## src/rtl/lfsr_rng.sv

```systemverilog
// lfsr_rng: parametrised Fibonacci LFSR random-number generator.
// Words are produced on demand through a request handshake (req_valid/req_ready)
// and handed out through a response handshake (rand_valid/rand_ready).
// Each delivered word advances the LFSR STEPS times to decorrelate outputs.
// Optional build macro: LFSR_PERIOD_MON_EN enables the period monitor
// (stored seed, step counter and period_wrap pulse).
module lfsr_rng #(
  parameter int unsigned      WIDTH = 8,
  parameter logic [WIDTH-1:0] TAPS  = 8'hB8,
  parameter logic [WIDTH-1:0] SEED  = 8'h01,
  parameter int unsigned      OUT_W = 8,
  parameter int unsigned      STEPS = 1
) (
  input  logic             clk,
  input  logic             rst_n,
  input  logic             seed_load,
  input  logic [WIDTH-1:0] seed_in,
  output logic             seed_zero_err,
  input  logic             req_valid,
  output logic             req_ready,
  output logic             rand_valid,
  input  logic             rand_ready,
  output logic [OUT_W-1:0] rand_data,
  output logic [WIDTH-1:0] state_out,
  output logic             busy,
  output logic             period_wrap,
  output logic [WIDTH-1:0] step_count
);

  localparam logic [1:0] ST_IDLE  = 2'd0;
  localparam logic [1:0] ST_SHIFT = 2'd1;
  localparam logic [1:0] ST_VALID = 2'd2;

  // Remaining steps after the one taken in the accept cycle.
  localparam logic [7:0] STEPS_M1 = 8'(STEPS - 1);

  logic [1:0]       fsm_q, fsm_d;
  logic [WIDTH-1:0] lfsr_q, lfsr_d;
  logic [7:0]       cnt_q, cnt_d;
  logic             zero_err_q, zero_err_d;
  logic [WIDTH-1:0] lfsr_next;
  logic [WIDTH-1:0] seed_fixed;

  // A zero seed would lock the LFSR at zero forever, so it is replaced by SEED.
  assign lfsr_next  = {lfsr_q[WIDTH-2:0], ^(lfsr_q & TAPS)};
  assign seed_fixed = (seed_in == '0) ? SEED : seed_in;

  assign req_ready     = (fsm_q == ST_IDLE) && !seed_load;
  assign rand_valid    = (fsm_q == ST_VALID);
  assign busy          = (fsm_q != ST_IDLE);
  assign rand_data     = lfsr_q[OUT_W-1:0];
  assign state_out     = lfsr_q;
  assign seed_zero_err = zero_err_q;

  // Next-state logic: seed loading overrides everything, otherwise run the handshake FSM.
  always_comb begin
    fsm_d      = fsm_q;
    lfsr_d     = lfsr_q;
    cnt_d      = cnt_q;
    zero_err_d = 1'b0;
    if (seed_load) begin
      fsm_d      = ST_IDLE;
      cnt_d      = 8'd0;
      lfsr_d     = seed_fixed;
      zero_err_d = (seed_in == '0);
    end else begin
      case (fsm_q)
        ST_IDLE: begin
          if (req_valid) begin
            lfsr_d = lfsr_next;
            if (STEPS == 1) begin
              fsm_d = ST_VALID;
            end else begin
              fsm_d = ST_SHIFT;
              cnt_d = STEPS_M1;
            end
          end
        end
        ST_SHIFT: begin
          lfsr_d = lfsr_next;
          cnt_d  = cnt_q - 8'd1;
          if (cnt_q == 8'd1) begin
            fsm_d = ST_VALID;
          end
        end
        ST_VALID: begin
          if (rand_ready) begin
            fsm_d = ST_IDLE;
          end
        end
        default: begin
          fsm_d = ST_IDLE;
        end
      endcase
    end
  end

  // Core state registers with asynchronous reset to the power-on seed.
  always_ff @(posedge clk or negedge rst_n) begin
    if (!rst_n) begin
      fsm_q      <= ST_IDLE;
      lfsr_q     <= SEED;
      cnt_q      <= 8'd0;
      zero_err_q <= 1'b0;
    end else begin
      fsm_q      <= fsm_d;
      lfsr_q     <= lfsr_d;
      cnt_q      <= cnt_d;
      zero_err_q <= zero_err_d;
    end
  end

`ifdef LFSR_PERIOD_MON_EN
  localparam logic [WIDTH-1:0] ONE = {{(WIDTH-1){1'b0}}, 1'b1};

  logic [WIDTH-1:0] seed_reg_q, seed_reg_d;
  logic [WIDTH-1:0] step_cnt_q, step_cnt_d;
  logic             wrap_q, wrap_d;
  logic             step_en;

  // Period monitor: count steps since the last seed and flag a return to that seed.
  always_comb begin
    step_en    = !seed_load && (((fsm_q == ST_IDLE) && req_valid) || (fsm_q == ST_SHIFT));
    seed_reg_d = seed_load ? seed_fixed : seed_reg_q;
    step_cnt_d = step_cnt_q;
    wrap_d     = 1'b0;
    if (seed_load) begin
      step_cnt_d = '0;
    end else if (step_en) begin
      if (lfsr_next == seed_reg_q) begin
        step_cnt_d = '0;
        wrap_d     = 1'b1;
      end else begin
        step_cnt_d = step_cnt_q + ONE;
      end
    end
  end

  // Period monitor registers.
  always_ff @(posedge clk or negedge rst_n) begin
    if (!rst_n) begin
      seed_reg_q <= SEED;
      step_cnt_q <= '0;
      wrap_q     <= 1'b0;
    end else begin
      seed_reg_q <= seed_reg_d;
      step_cnt_q <= step_cnt_d;
      wrap_q     <= wrap_d;
    end
  end

  assign period_wrap = wrap_q;
  assign step_count  = step_cnt_q;
`else
  assign period_wrap = 1'b0;
  assign step_count  = '0;
`endif

endmodule

```

## config.mk

```make
export PLATFORM = ihp-sg13g2
export DESIGN_NAME = lfsr_rng
export DESIGN_NICKNAME = d
export VERILOG_FILES = /design/src/rtl/lfsr_rng.sv
export SDC_FILE = /design/constraint.sdc
export NUM_CORES = 1
export LEC_CHECK = 0
export BUFFER_PORTS_ARGS = -buffer_cell sg13g2_buf_2
export CAP_MARGIN = 10
export CELL_PAD_IN_SITES_DETAIL_PLACEMENT = 0
export CELL_PAD_IN_SITES_GLOBAL_PLACEMENT = 2
export CORE_MARGIN = 24
export CORE_UTILIZATION = 26
export CTS_BUF_LIST = sg13g2_buf_8
export CTS_CLUSTER_SIZE = 5
export DETAILED_ROUTE_END_ITERATION = 12
export HOLD_SLACK_MARGIN = 0.12
export PLACE_DENSITY_LB_ADDON = 0.25
export SLEW_MARGIN = 20
export SYNTH_ARGS = -nofsm -noshare
export SYNTH_HDL_FRONTEND = slang
export SYNTH_SLANG_ARGS = --single-unit
```

## constraint.sdc

```tcl
create_clock -name clk -period 0.85 [get_ports clk]
set_input_delay 0.17 -clock clk [delete_from_list [all_inputs] [get_ports clk]]
set_output_delay 0.17 -clock clk [all_outputs]
set_load 0.02 [all_outputs]
```

# Word-level counts from Yosys, hierarchy flattened

Cells that the tools add are included.

Flip-flop bits (word level): 19
Bits of input ports: 13
Output and inout bits: 29
Word-level logic and storage cells: 33

$add $sub $neg: 1
Equal/unequal tests: 6
Muxes and demuxes: 12
Reduce and logical (&&, ||, !) cells: 10

Operators with widths:

| cell                                                  | number |
|---|---|
| 2-to-1 mux 8 bit                                      | 5 |
| one-hot mux 8 bit (2 select lines)                    | 1 |
| equality test 8 x 1 -> 1 bit, second input constant   | 1 |
| zero test 8 bit                                       | 1 |
| 2-to-1 mux 2 bit                                      | 4 |
| parity 8 bit                                          | 1 |
| subtractor 8 x 1 -> 8 bit, second input constant      | 1 |
| inequality test 3 bit, second input constant          | 2 |
| one-hot mux 2 bit (3 select lines)                    | 1 |
| nonzero test 2 bit                                    | 2 |
| inequality test 3 x 2 -> 1 bit, second input constant | 1 |
| AND reduction 3 bit                                   | 1 |
| nonzero test 3 bit                                    | 1 |
| equality test 2 x 1 -> 1 bit, second input constant   | 1 |
| equality test 2 bit, second input constant            | 1 |
| zero test 2 bit                                       | 1 |
| AND reduction 2 bit                                   | 1 |
| logical AND 1 bit                                     | 1 |
| zero test 1 bit                                       | 1 |
| 2-to-1 mux 1 bit                                      | 1 |

# Longest topological paths before layout

Gate-level depths: netlist of the first run.

Word-level depth: 4
Gate-level depth with buffers: 5

# Worst setup path before layout of the first run

Ideal clock, no wire load.

Path type: reg2reg
From: reg fsm_q[1]
To: reg lfsr_q[4], in the netlist rand_data[4]
Library setup time: 122 ps
Data arrival time: 704 ps
Setup slack: 25 ps
Stages on the path, launching flop included: 5
Path through: dfrbpq_1 nand2b_2 buf_8 mux2_1 mux2_1

Longest elaborated chain between the ends: 3

Ends and longest elaborated chain:

| what                                                             | RTL line | RTL |
|---|---|---|
| start, declared                                                  | 37       | `logic [1:0] fsm_q, fsm_d;` |
| start signal, assigned                                           | 106      | `fsm_q <= fsm_d;` |
| equality test 2 x 1 -> 1 bit or zero test 2 bit (tied branches)  | 67       | `case (fsm_q)` |
| one-hot mux 8 bit (2 select lines), or another cell as far along | 67       |  |
| 2-to-1 mux 8 bit or AND reduction 2 bit (tied branches)          | n/a      |  |
| end signal, assigned                                             | 107      | `lfsr_q <= lfsr_d;` |
| end, declared                                                    | 38       | `logic [WIDTH-1:0] lfsr_q, lfsr_d;` |

Parallel ways exist; a longest one is shown, timed or not.
A chain may end at the register's enable or synchronous reset.

# Worst setup path after layout of the first run

From: reg fsm_q[1]
To: out req_ready

Longest elaborated chain between the ends: 2

Ends and longest elaborated chain:

| what              | RTL line | RTL |
|---|---|---|
| zero test 2 bit   | 48       | `assign req_ready = (fsm_q == ST_IDLE) && !seed_load;` |
| logical AND 1 bit | 48       |  |
| end, declared     | 20       | `output logic req_ready,` |

Every way passes these cells.

==> run summary, run 1 <==
Outcome -> finished clean
First DRT Iteration DRCs -> 23
Area share of the largest cell type after synthesis -> 0.4569
Final min period -> 0.7634 ns
Seq/Total Area, Yosys -> 0.4569
CP endpoint kind -> primary output
Measured slew at the worst slew-check pin -> 0.2036 ns
Wl on Metal2 -> 1505 um
FMAX -> 1310 MHz
Distinct cells, synth -> 17
Final Max Slew Viols -> 0
Finish-stage setup viols -> 0
Cells on worst reg2reg path -> 6
Root buffer cell -> buf_8
Drt wl/cell -> 27.98 um
Area grow syn2layout -> 31.13%
Total track usage -> 0.03028
Seq cells post-synth -> 10
GP Congestion -> 0.5075
Tap Count -> 0
Cell Area, Synth -> 1072 um^2
Critical path fanouts, max -> 4
Share of layout cells above drive strength 1 -> 0.4043
Critical path required time -> 0.68 ns
Largest net degree at the start of global routing -> 9
Starting Density -> 0.2777
Clock Tree Buf Depth -> 2
Vias -> 428
Ant diodes -> 0
Die W -> 112.2 um
Clk slew on worst S/H paths -> 0.02 ns
Num CTS Buffers -> 3
Via count of the first global-routing pass -> 517
Die H -> 112.2 um
# hold bufs at CTS -> 0
Critical path type -> reg2out
Most common cell after layout, fill and taps aside -> buf_2
Design Area, Final -> 1406 um^2
CTS Sinks -> 10
Fin Hold WS -> 0.2090 ns
Site row count -> 16
R2R Setup Slk -> 0.09 ns
Detail Route Metal3 WL -> 1125 um
Worst-Skew Late Latency -> 0.12 ns
Worst hold path cell count -> 2
H-tree levels -> 1
DRC -> 0
I/O Pins -> 42
Slew HR -> 0.9188
Avg Synthesized Cell Area -> 17.02 um^2
Die area -> 12590 um^2
Cells after synthesis -> 63
DRT Wirelength -> 2630 um
Leakage -> 158.4 nW
Area after DPL -> 1335 um^2
Crit share post-route -> 0.8981
Area leader, netlist -> dfrbpq_1
Worst vdd rail ir drop -> 4.356 mV
Detail Route Antenna Nets -> 0
Pwr Density -> 1027 nW/um^2
Warnings from Yosys -> 1
Top post-synthesis cells by area -> dfrbpq_1 (46%), mux2_1 (20%), buf_1 (12%), xor2_1 (2.7%), nand3_1 (2.5%)
Routed wl Metal4 -> 0 um
Fin. Hold Viols -> 0
I/O Buffers -> 32
Grt ovf -> 0
TritonCTS clock tree -> done
Most frequent cells in the layout -> buf_2 (33), mux2_1 (12), dfrbpq_1 (10)
Post-layout util -> 0.3642
Nets@finish -> 109
Max-Cap Viols -> 0
Initial antenna violation count -> 0
Tightest Hold Check Type -> in2reg
DPL Wire Length -> 2288 um
Crit path DAT -> 0.59 ns
Core Box Area -> 3861 um^2
DRT Pass-1 Iters -> 3
Max-fanout violation count -> 0
Total Power -> 1.443 mW
Startpoint types -> flop
Fin Clk Skew -> 0.0009704 ns
Postcts setup bufs -> 0
RSZ-0062 raised after global routing -> no
Drt via density -> 4.553
Final TNS setup -> 0 ns
First-pass GRT wire length -> 3938 um
PostCTS Resize Cnt -> 0
critical path: stages, from the launching register on:
cell	delay, ns
dfrbpq_1	0.17
buf_1	0.09
nor2_1	0.09
buf_2	0.12
stage by stage:
step | cells | worst slack (ns)
5_1_grt | 94 | 0.02635
4_1_cts | 94 | 0.06882
6_report | 94 | 0.08663
3_3_place_gp | 91 | 0.05478
2_1_floorplan | 71 | 0.02472
3_5_place_dp | 91 | 0.07377
cell type report:
cell class              count  area (um^2)
multi-input cells          31        410.1
repair buffers             39        359.3
clock buffers               3        70.76
fillers                   265         2455
tie cells                   9        65.32
inverters                   2        10.89
flip-flops and latches     10        489.9
report_power, final:
part / switching [mW] / internal, mW / total [mW]
clock: 0.113 / 0.259 / 0.372
sequential: 0.0243 / 0.696 / 0.721
combinational: 0.188 / 0.162 / 0.351
total: 0.326 / 1.12 / 1.44
metal layers:
metal / part of all wire / GRT usage
Metal2: 0.57 / 0.08356
Metal3: 0.43 / 0.04262
Metal4: 0 / 0
Metal5: 0 / 0
Yosys cell counts, drive strengths merged:
master / instances
xor2: 2
xnor2: 1
nand3: 3
inv: 2
mux2: 12
nor4: 2
nand3b: 1
nand2b: 2
tielo: 1
dfrbpq: 10
o21ai: 1
nor2: 3
a21oi: 2
nand2: 2
buf: 19
path summary, 6_finish.rpt:
kind                                               start                  endpoint
worst min-delay path                           seed_load      fsm_q[1]$_DFFE_PN0P_
worst max-delay path                fsm_q[1]$_DFFE_PN0P_                 req_ready
min in group asynchronous                          rst_n  rand_data[1]$_DFFE_PN0P_
max in group asynchronous                          rst_n  rand_data[6]$_DFFE_PN0P_
worst max register to register      fsm_q[1]$_DFFE_PN0P_  rand_data[1]$_DFFE_PN0P_
worst min register to register  rand_data[0]$_DFFE_PN1P_  rand_data[0]$_DFFE_PN1P_
cells by family after synthesis:
group,Yosys count,share of synthesized area
AO/OA/AOI/OAI,3,0.02538
AND/OR/NAND/NOR,13,0.1134
buffers and inverters,21,0.1540
XOR/XNOR,3,0.04061
multiplexers,12,0.2030
flip-flops,10,0.4569
other,1,0.006768
flip-flops by register name (all words and copies together), names as in the netlist:
| name | flops |
|---|---|
| seed_zero_err | 1 |
| rand_data | 8 |
| fsm_q | 1 |
No activity file was read; power rests on OpenSTA's default activity.
==> run 2, diff against run 1 <==
--- a/config.mk
+++ b/config.mk
@@ -14,6 +14,7 @@
 export CTS_BUF_LIST = sg13g2_buf_8
 export CTS_CLUSTER_SIZE = 5
 export DETAILED_ROUTE_END_ITERATION = 12
+export GPL_TIMING_DRIVEN = 0
 export HOLD_SLACK_MARGIN = 0.12
 export PLACE_DENSITY_LB_ADDON = 0.25
 export SLEW_MARGIN = 20
==> constraint.sdc (replaced) <==
create_clock -name clk -period 0.8 [get_ports clk]
set_input_delay 0.16 -clock clk [delete_from_list [all_inputs] [get_ports clk]]
set_output_delay 0.16 -clock clk [all_outputs]
set_load 0.02 [all_outputs]
==> run summary, run 2 (synthesized netlist as in run 1, its figures left out) <==
Startpoint types -> flop
Crit-path most repeated cell -> nand3_1
Crit path from -> rand_data[3]$_DFFE_PN0P_
Num CTS Buffers -> 3 (unchanged)
H-tree levels -> 1 (unchanged)
Finish-stage setup viols -> 0 (unchanged)
Core Box Area -> 3861 um^2 (unchanged)
Pwr Density -> 1037 nW/um^2 (+1.0%)
Site row count -> 16 (unchanged)
Critical path type -> reg2reg
Share of layout cells above drive strength 1 -> 0.4000 (-0.004255)
FMAX -> 1327 MHz
CTS Sinks -> 10 (unchanged)
Crit path DAT -> 0.75 ns (+0.16 ns)
Wl on Metal2 -> 1584 um (+5.2%)
Vias -> 498 (+16%)
Leakage -> 151.5 nW (-4.4%)
Max-Cap Viols -> 0 (unchanged)
TritonCTS clock tree -> done
GP Congestion -> 0.5098 (+0.45%)
Die H -> 112.2 um (unchanged)
Critical path required time -> 0.80 ns (+0.12 ns)
First-pass GRT wire length -> 4197 um (+6.6%)
Fin Hold WS -> 0.2062 ns (-0.002781 ns)
Reg-to-reg endpoint -> rand_data[0]$_DFFE_PN1P_
I/O Pins -> 42 (unchanged)
Largest net degree at the start of global routing -> 9 (unchanged)
R2R Setup Slk -> 0.05 ns (-0.04 ns)
Final Max Slew Viols -> 0 (unchanged)
Ant diodes -> 0 (unchanged)
Max reg flops -> 8 (unchanged)
Cells on worst reg2reg path -> 4 (-2)
Slowest cell on crit path -> dfrbpq_2
Crit. path cell count -> 4 (+1)
DRT Pass-1 Iters -> 4 (+1)
Worst vdd rail ir drop -> 4.461 mV (+2.4%)
Final min period -> 0.7534 ns
Post-layout util -> 0.3971 (+0.03289)
Worst-Skew Late Latency -> 0.12 ns (about the same)
Root buffer cell -> buf_8
Measured slew at the worst slew-check pin -> 0.2276 ns (+0.02402 ns)
Die W -> 112.2 um (unchanged)
Routed wl Metal4 -> 66 um (+66 um)
CP max stage delay -> 0.21 ns (+0.04 ns)
Drt via density -> 4.527 (-0.57%)
Clk slew on worst S/H paths -> 0.03 ns (about the same)
Area grow syn2layout -> 42.98%
Critical Path End -> rand_data[0]$_DFFE_PN1P_
Clock Tree Buf Depth -> 2 (unchanged)
RR Startpoint -> rand_data[3]$_DFFE_PN0P_
Most common cell after layout, fill and taps aside -> buf_2
Placed Cells -> 105 (+15%)
Fin. Hold Viols -> 0 (unchanged)
Most frequent cells in the layout -> buf_2 (33), buf_1 (20), mux2_1 (12)
Crit share post-route -> 0.9418
CP endpoint kind -> flop
Detail Route Antenna Nets -> 0 (unchanged)
CP cell instances -> xor2_1 > xnor2_1 > nand3_1 > nand3_1
Drt wl/cell -> 26.09 um (-6.7%)
Via count of the first global-routing pass -> 542 (+4.8%)
Slew HR -> 0.9092 (-0.009581)
Critical path fanouts, max -> 5 (+1)
Outcome -> finished clean
WP buf/inv -> 0 (-2)
Nets@finish -> 124 (+14%)
RSZ-0062 raised after global routing -> yes
I/O Buffers -> 32 (unchanged)
Starting Density -> 0.2777 (unchanged)
Max-fanout violation count -> 0 (unchanged)
Largest delay share family, worst path -> XOR/XNOR gates
Grt ovf -> 0 (unchanged)
DPL Wire Length -> 2433 um (+6.3%)
First DRT Iteration DRCs -> 28 (+22%)
Total track usage -> 0.03301 (+0.002730)
Fin Clk Skew -> 0.001852 ns (+0.0008818 ns)
DRT Wirelength -> 2870 um (+9.1%)
Layout Cells excl Fill -> 110 (+17%)
Tap Count -> 0 (unchanged)
Initial antenna violation count -> 0 (unchanged)
Die area -> 12590 um^2 (unchanged)
Detail Route Metal3 WL -> 1219 um (+8.4%)
DRC -> 0 (unchanged)
Tightest Hold Check Type -> in2async
Final TNS setup -> 0 ns (unchanged)
run 2: cell types whose count changed in the layout (fill, tap and decap cells not counted), sizes merged:
cell | before | now
inv | 2 | 3
buf | 42 | 57
run 2: through the flow:
stage,area (um^2),power (mW),worst slack (ns)
4_1_cts,1513,1.594,0.01600
6_report,1533,1.590,0.04655
5_1_grt,1533,1.671,-0.02223
2_1_floorplan,1132,1.017,0.02706
3_3_place_gp,1422,1.170,0.01945
3_5_place_dp,1437,1.175,-0.1892
run 2: how the worst min path moves through the flow:
stage                                    start  slack [ns]  depth (start not counted)                       end
after global routing                     rst_n        0.22                          1  rand_data[5]$_DFFE_PN0P_
after detailed placement  fsm_q[1]$_DFFE_PN0P_        0.31                          2      fsm_q[1]$_DFFE_PN0P_
after floorplan                      seed_load        0.21                          1      fsm_q[1]$_DFFE_PN0P_
after CTS                            seed_load        0.20                          2      fsm_q[1]$_DFFE_PN0P_
final                                    rst_n        0.21                          1  rand_data[5]$_DFFE_PN0P_
after global placement    fsm_q[1]$_DFFE_PN0P_        0.30                          2      fsm_q[1]$_DFFE_PN0P_
run 2: routing by layer:
metal / GRT usage / share of wire / vias up
Metal5: 0 / 0 / -
Metal1: - / - / 286
Metal3: 0.04900 / 0.42 / 6
Metal2: 0.08775 / 0.55 / 206
Metal4: 0 / 0.023 / 0
run 2: repair_timing:
action	CTS	global route
resized for setup	3	6
setup endpoints to repair	7	7
hold buffers	0	0
setup buffers	1	1
pin swaps	0	5
run 2: layout make-up:
class | instances | area [um^2]
timing repair buffer | 36 | 337.5
sequential | 10 | 499.0
clock buffer | 3 | 70.76
fill | 267 | 2328
inverter | 2 | 10.89
tie | 9 | 65.32
buffer | 18 | 130.6
clock inverter | 1 | 5.443
multi-input combinational | 31 | 413.7
run 2: report_power, final:
group          internal [mW]  switching (mW)
Clock                  0.280           0.133
Sequential             0.749          0.0374
Combinational          0.190           0.201
Total                   1.22           0.371
run 2: worst register-to-register path: cells and delay by family, from the launching register on:
kind | cells | stage delay, ns
simple gates | 2 | 0.15
xor+xnor | 2 | 0.27
flops | 1 | 0.21
==> run 3, diff against run 2 <==
--- a/config.mk
+++ b/config.mk
@@ -9,7 +9,7 @@
 export CAP_MARGIN = 10
 export CELL_PAD_IN_SITES_DETAIL_PLACEMENT = 0
 export CELL_PAD_IN_SITES_GLOBAL_PLACEMENT = 2
-export CORE_MARGIN = 24
+export CORE_MARGIN = 35
 export CORE_UTILIZATION = 26
 export CTS_BUF_LIST = sg13g2_buf_8
 export CTS_CLUSTER_SIZE = 5
==> run summary, run 3 (synthesized netlist as in run 1, its figures left out) <==
Clk slew on worst S/H paths -> 0.03 ns (about the same)
Core Box Area -> 3861 um^2 (unchanged)
Most frequent cells in the layout -> buf_2 (32), buf_1 (21), mux2_1 (12)
Logic pwr share -> 0.251 (+0.005)
Detail Route Metal3 WL -> 1478 um (+21%)
Worst vdd rail ir drop -> 3.537 mV (-21%)
Nets@finish -> 124 (unchanged)
Vias -> 483 (-3.0%)
Drt wl/cell -> 30.21 um (+16%)
Detail Route Antenna Nets -> 0 (unchanged)
TritonCTS clock tree -> done
Fin Clk Skew -> 0.0001138 ns (-0.001738 ns)
Routed wl Metal4 -> 13 um (-80%)
DRT Wirelength -> 3323 um (+16%)
DR top layer -> Metal4
P_sw -> 368.9 uW (-0.54%)
Tap Count -> 0 (unchanged)
Worst-Skew Late Latency -> 0.12 ns (about the same)
First DRT Iteration DRCs -> 17 (-39%)
Finish-stage setup viols -> 0 (unchanged)
Switching fraction of total power -> 0.2317 (-0.001600)
I/O Buffers -> 32 (unchanged)
Largest delay share family, worst path -> multiplexers
Max-Cap Viols -> 0 (unchanged)
Max-fanout violation count -> 0 (unchanged)
I/O Pins -> 42 (unchanged)
Die area -> 18020 um^2 (+43%)
Critical path type -> reg2reg
Outcome -> finished clean
RSZ-0062 raised after global routing -> yes
Max reg flops -> 8 (unchanged)
Startpoint types -> flop
First-pass GRT wire length -> 4507 um (+7.4%)
Ant diodes -> 0 (unchanged)
CP endpoint kind -> flop
Fin. Hold Viols -> 0 (unchanged)
Grt ovf -> 0 (unchanged)
Critical path required time -> 0.81 ns (about the same)
H-tree levels -> 1 (unchanged)
# hold bufs at CTS -> 0 (unchanged)
CP cell instances -> nand2b_2 > buf_16 > mux2_1 > mux2_1
Clock network fraction of design power -> 0.257 (-0.002)
Starting Density -> 0.2777 (unchanged)
CTS Sinks -> 10 (unchanged)
Share of layout cells above drive strength 1 -> 0.3818 (-0.01818)
DPL Wire Length -> 2870 um (+18%)
Total Power -> 1.592 mW (+0.14%)
Tightest Hold Check Type -> in2reg
GP Congestion -> 0.5113 (+0.29%)
Largest net degree at the start of global routing -> 9 (unchanged)
Area grow syn2layout -> 44.67%
Initial antenna violation count -> 0 (unchanged)
Num CTS Buffers -> 3 (unchanged)
Critical path fanouts, max -> 8 (+3)
Seq pwr share -> 0.493 (about the same)
Fin Hold WS -> 0.2034 ns (-0.002870 ns)
Crit share post-route -> 0.9614 (+0.01959)
WP buf/inv -> 1 (+1)
Crit-path most repeated cell -> mux2_1
Leakage -> 152.0 nW (+0.35%)
Final Max Slew Viols -> 0 (unchanged)
Slew HR -> 0.9069 (-0.002298)
DRT Pass-1 Iters -> 2 (-2)
Clock Tree Buf Depth -> 2 (unchanged)
Area after DPL -> 1437 um^2 (unchanged)
Final TNS setup -> 0 ns (unchanged)
Most common cell after layout, fill and taps aside -> buf_2
Site row count -> 16 (unchanged)
Root buffer cell -> buf_8
DRC -> 0 (unchanged)
Total track usage -> 0.02517 (-0.007847)
FMAX -> 1300 MHz (-2.0%)
Slowest cell on crit path -> dfrbpq_2
Pwr Density -> 1026 nW/um^2 (-1.0%)
Wl on Metal2 -> 1831 um (+16%)
Die W -> 134.2 um (+20%)
Die H -> 134.2 um (+20%)
Drt via density -> 4.391 (-3.0%)
Final min period -> 0.7691 ns (+0.01567 ns)
P_int -> 1.223 mW (+0.35%)
CP max stage delay -> 0.18 ns (-0.03 ns)
Crit path DAT -> 0.78 ns (+0.03 ns)
Measured slew at the worst slew-check pin -> 0.2334 ns (+0.005763 ns)
Via count of the first global-routing pass -> 539 (-0.55%)
Design Area, Final -> 1551 um^2 (+1.2%)
-- run 3: metrics by stage --
stage | setup slack [ns] | util | instances
after floorplan | 0.02706 | - | 71
after global placement | 0.008338 | 0.3684 | 103
after detailed placement | -0.1956 | 0.3722 | 105
after CTS | 0.004106 | 0.3980 | 110
after global routing | -0.01000 | 0.4018 | 110
final | 0.03088 | 0.4018 | 110
-- run 3: what timing repair did --
item,4_1_cts,5_1_grt
hold endpoints to repair,0,0
setup buffers,1,1
pin swaps,0,2
resized for setup,3,5
setup endpoints to repair,7,8
-- run 3: worst paths after layout --
check	startpoint	endpoint	slack [ns]	cells past startpoint
min in group asynchronous	rst_n	rand_data[7]$_DFFE_PN0P_	0.22	1
max reg2reg	fsm_q[1]$_DFFE_PN0P_	rand_data[6]$_DFFE_PN0P_	0.03	4
max	fsm_q[1]$_DFFE_PN0P_	rand_data[6]$_DFFE_PN0P_	0.03	4
min reg2reg	rand_data[0]$_DFFE_PN1P_	rand_data[0]$_DFFE_PN1P_	0.35	2
max in group asynchronous	rst_n	rand_data[3]$_DFFE_PN0P_	0.28	2
min	seed_load	fsm_q[1]$_DFFE_PN0P_	0.20	2
-- run 3: layer usage --
metal | up-vias | global-route usage
Metal4 | 0 | 0
Metal1 | 285 | -
Metal3 | 2 | 0.04298
Metal5 | - | 0
Metal2 | 196 | 0.05933
-- run 3: power by group through the flow --
stage	Clock [mW]	Combinational [mW]	Sequential (mW)
floorplan	0	0.213	0.804
global placement	0	0.395	0.784
detailed placement	0	0.397	0.788
CTS	0.421	0.408	0.782
global route	0.437	0.440	0.794
finish	0.408	0.399	0.784
-- run 3: area by class of cell --
class	count	area, um^2
inverter	2	10.89
clock inverter	1	5.443
multi-input combinational	31	413.7
clock buffer	3	70.76
fill	260	2310
buffer	18	130.6
tie	9	65.32
sequential	10	497.1
timing repair buffer	36	357.4
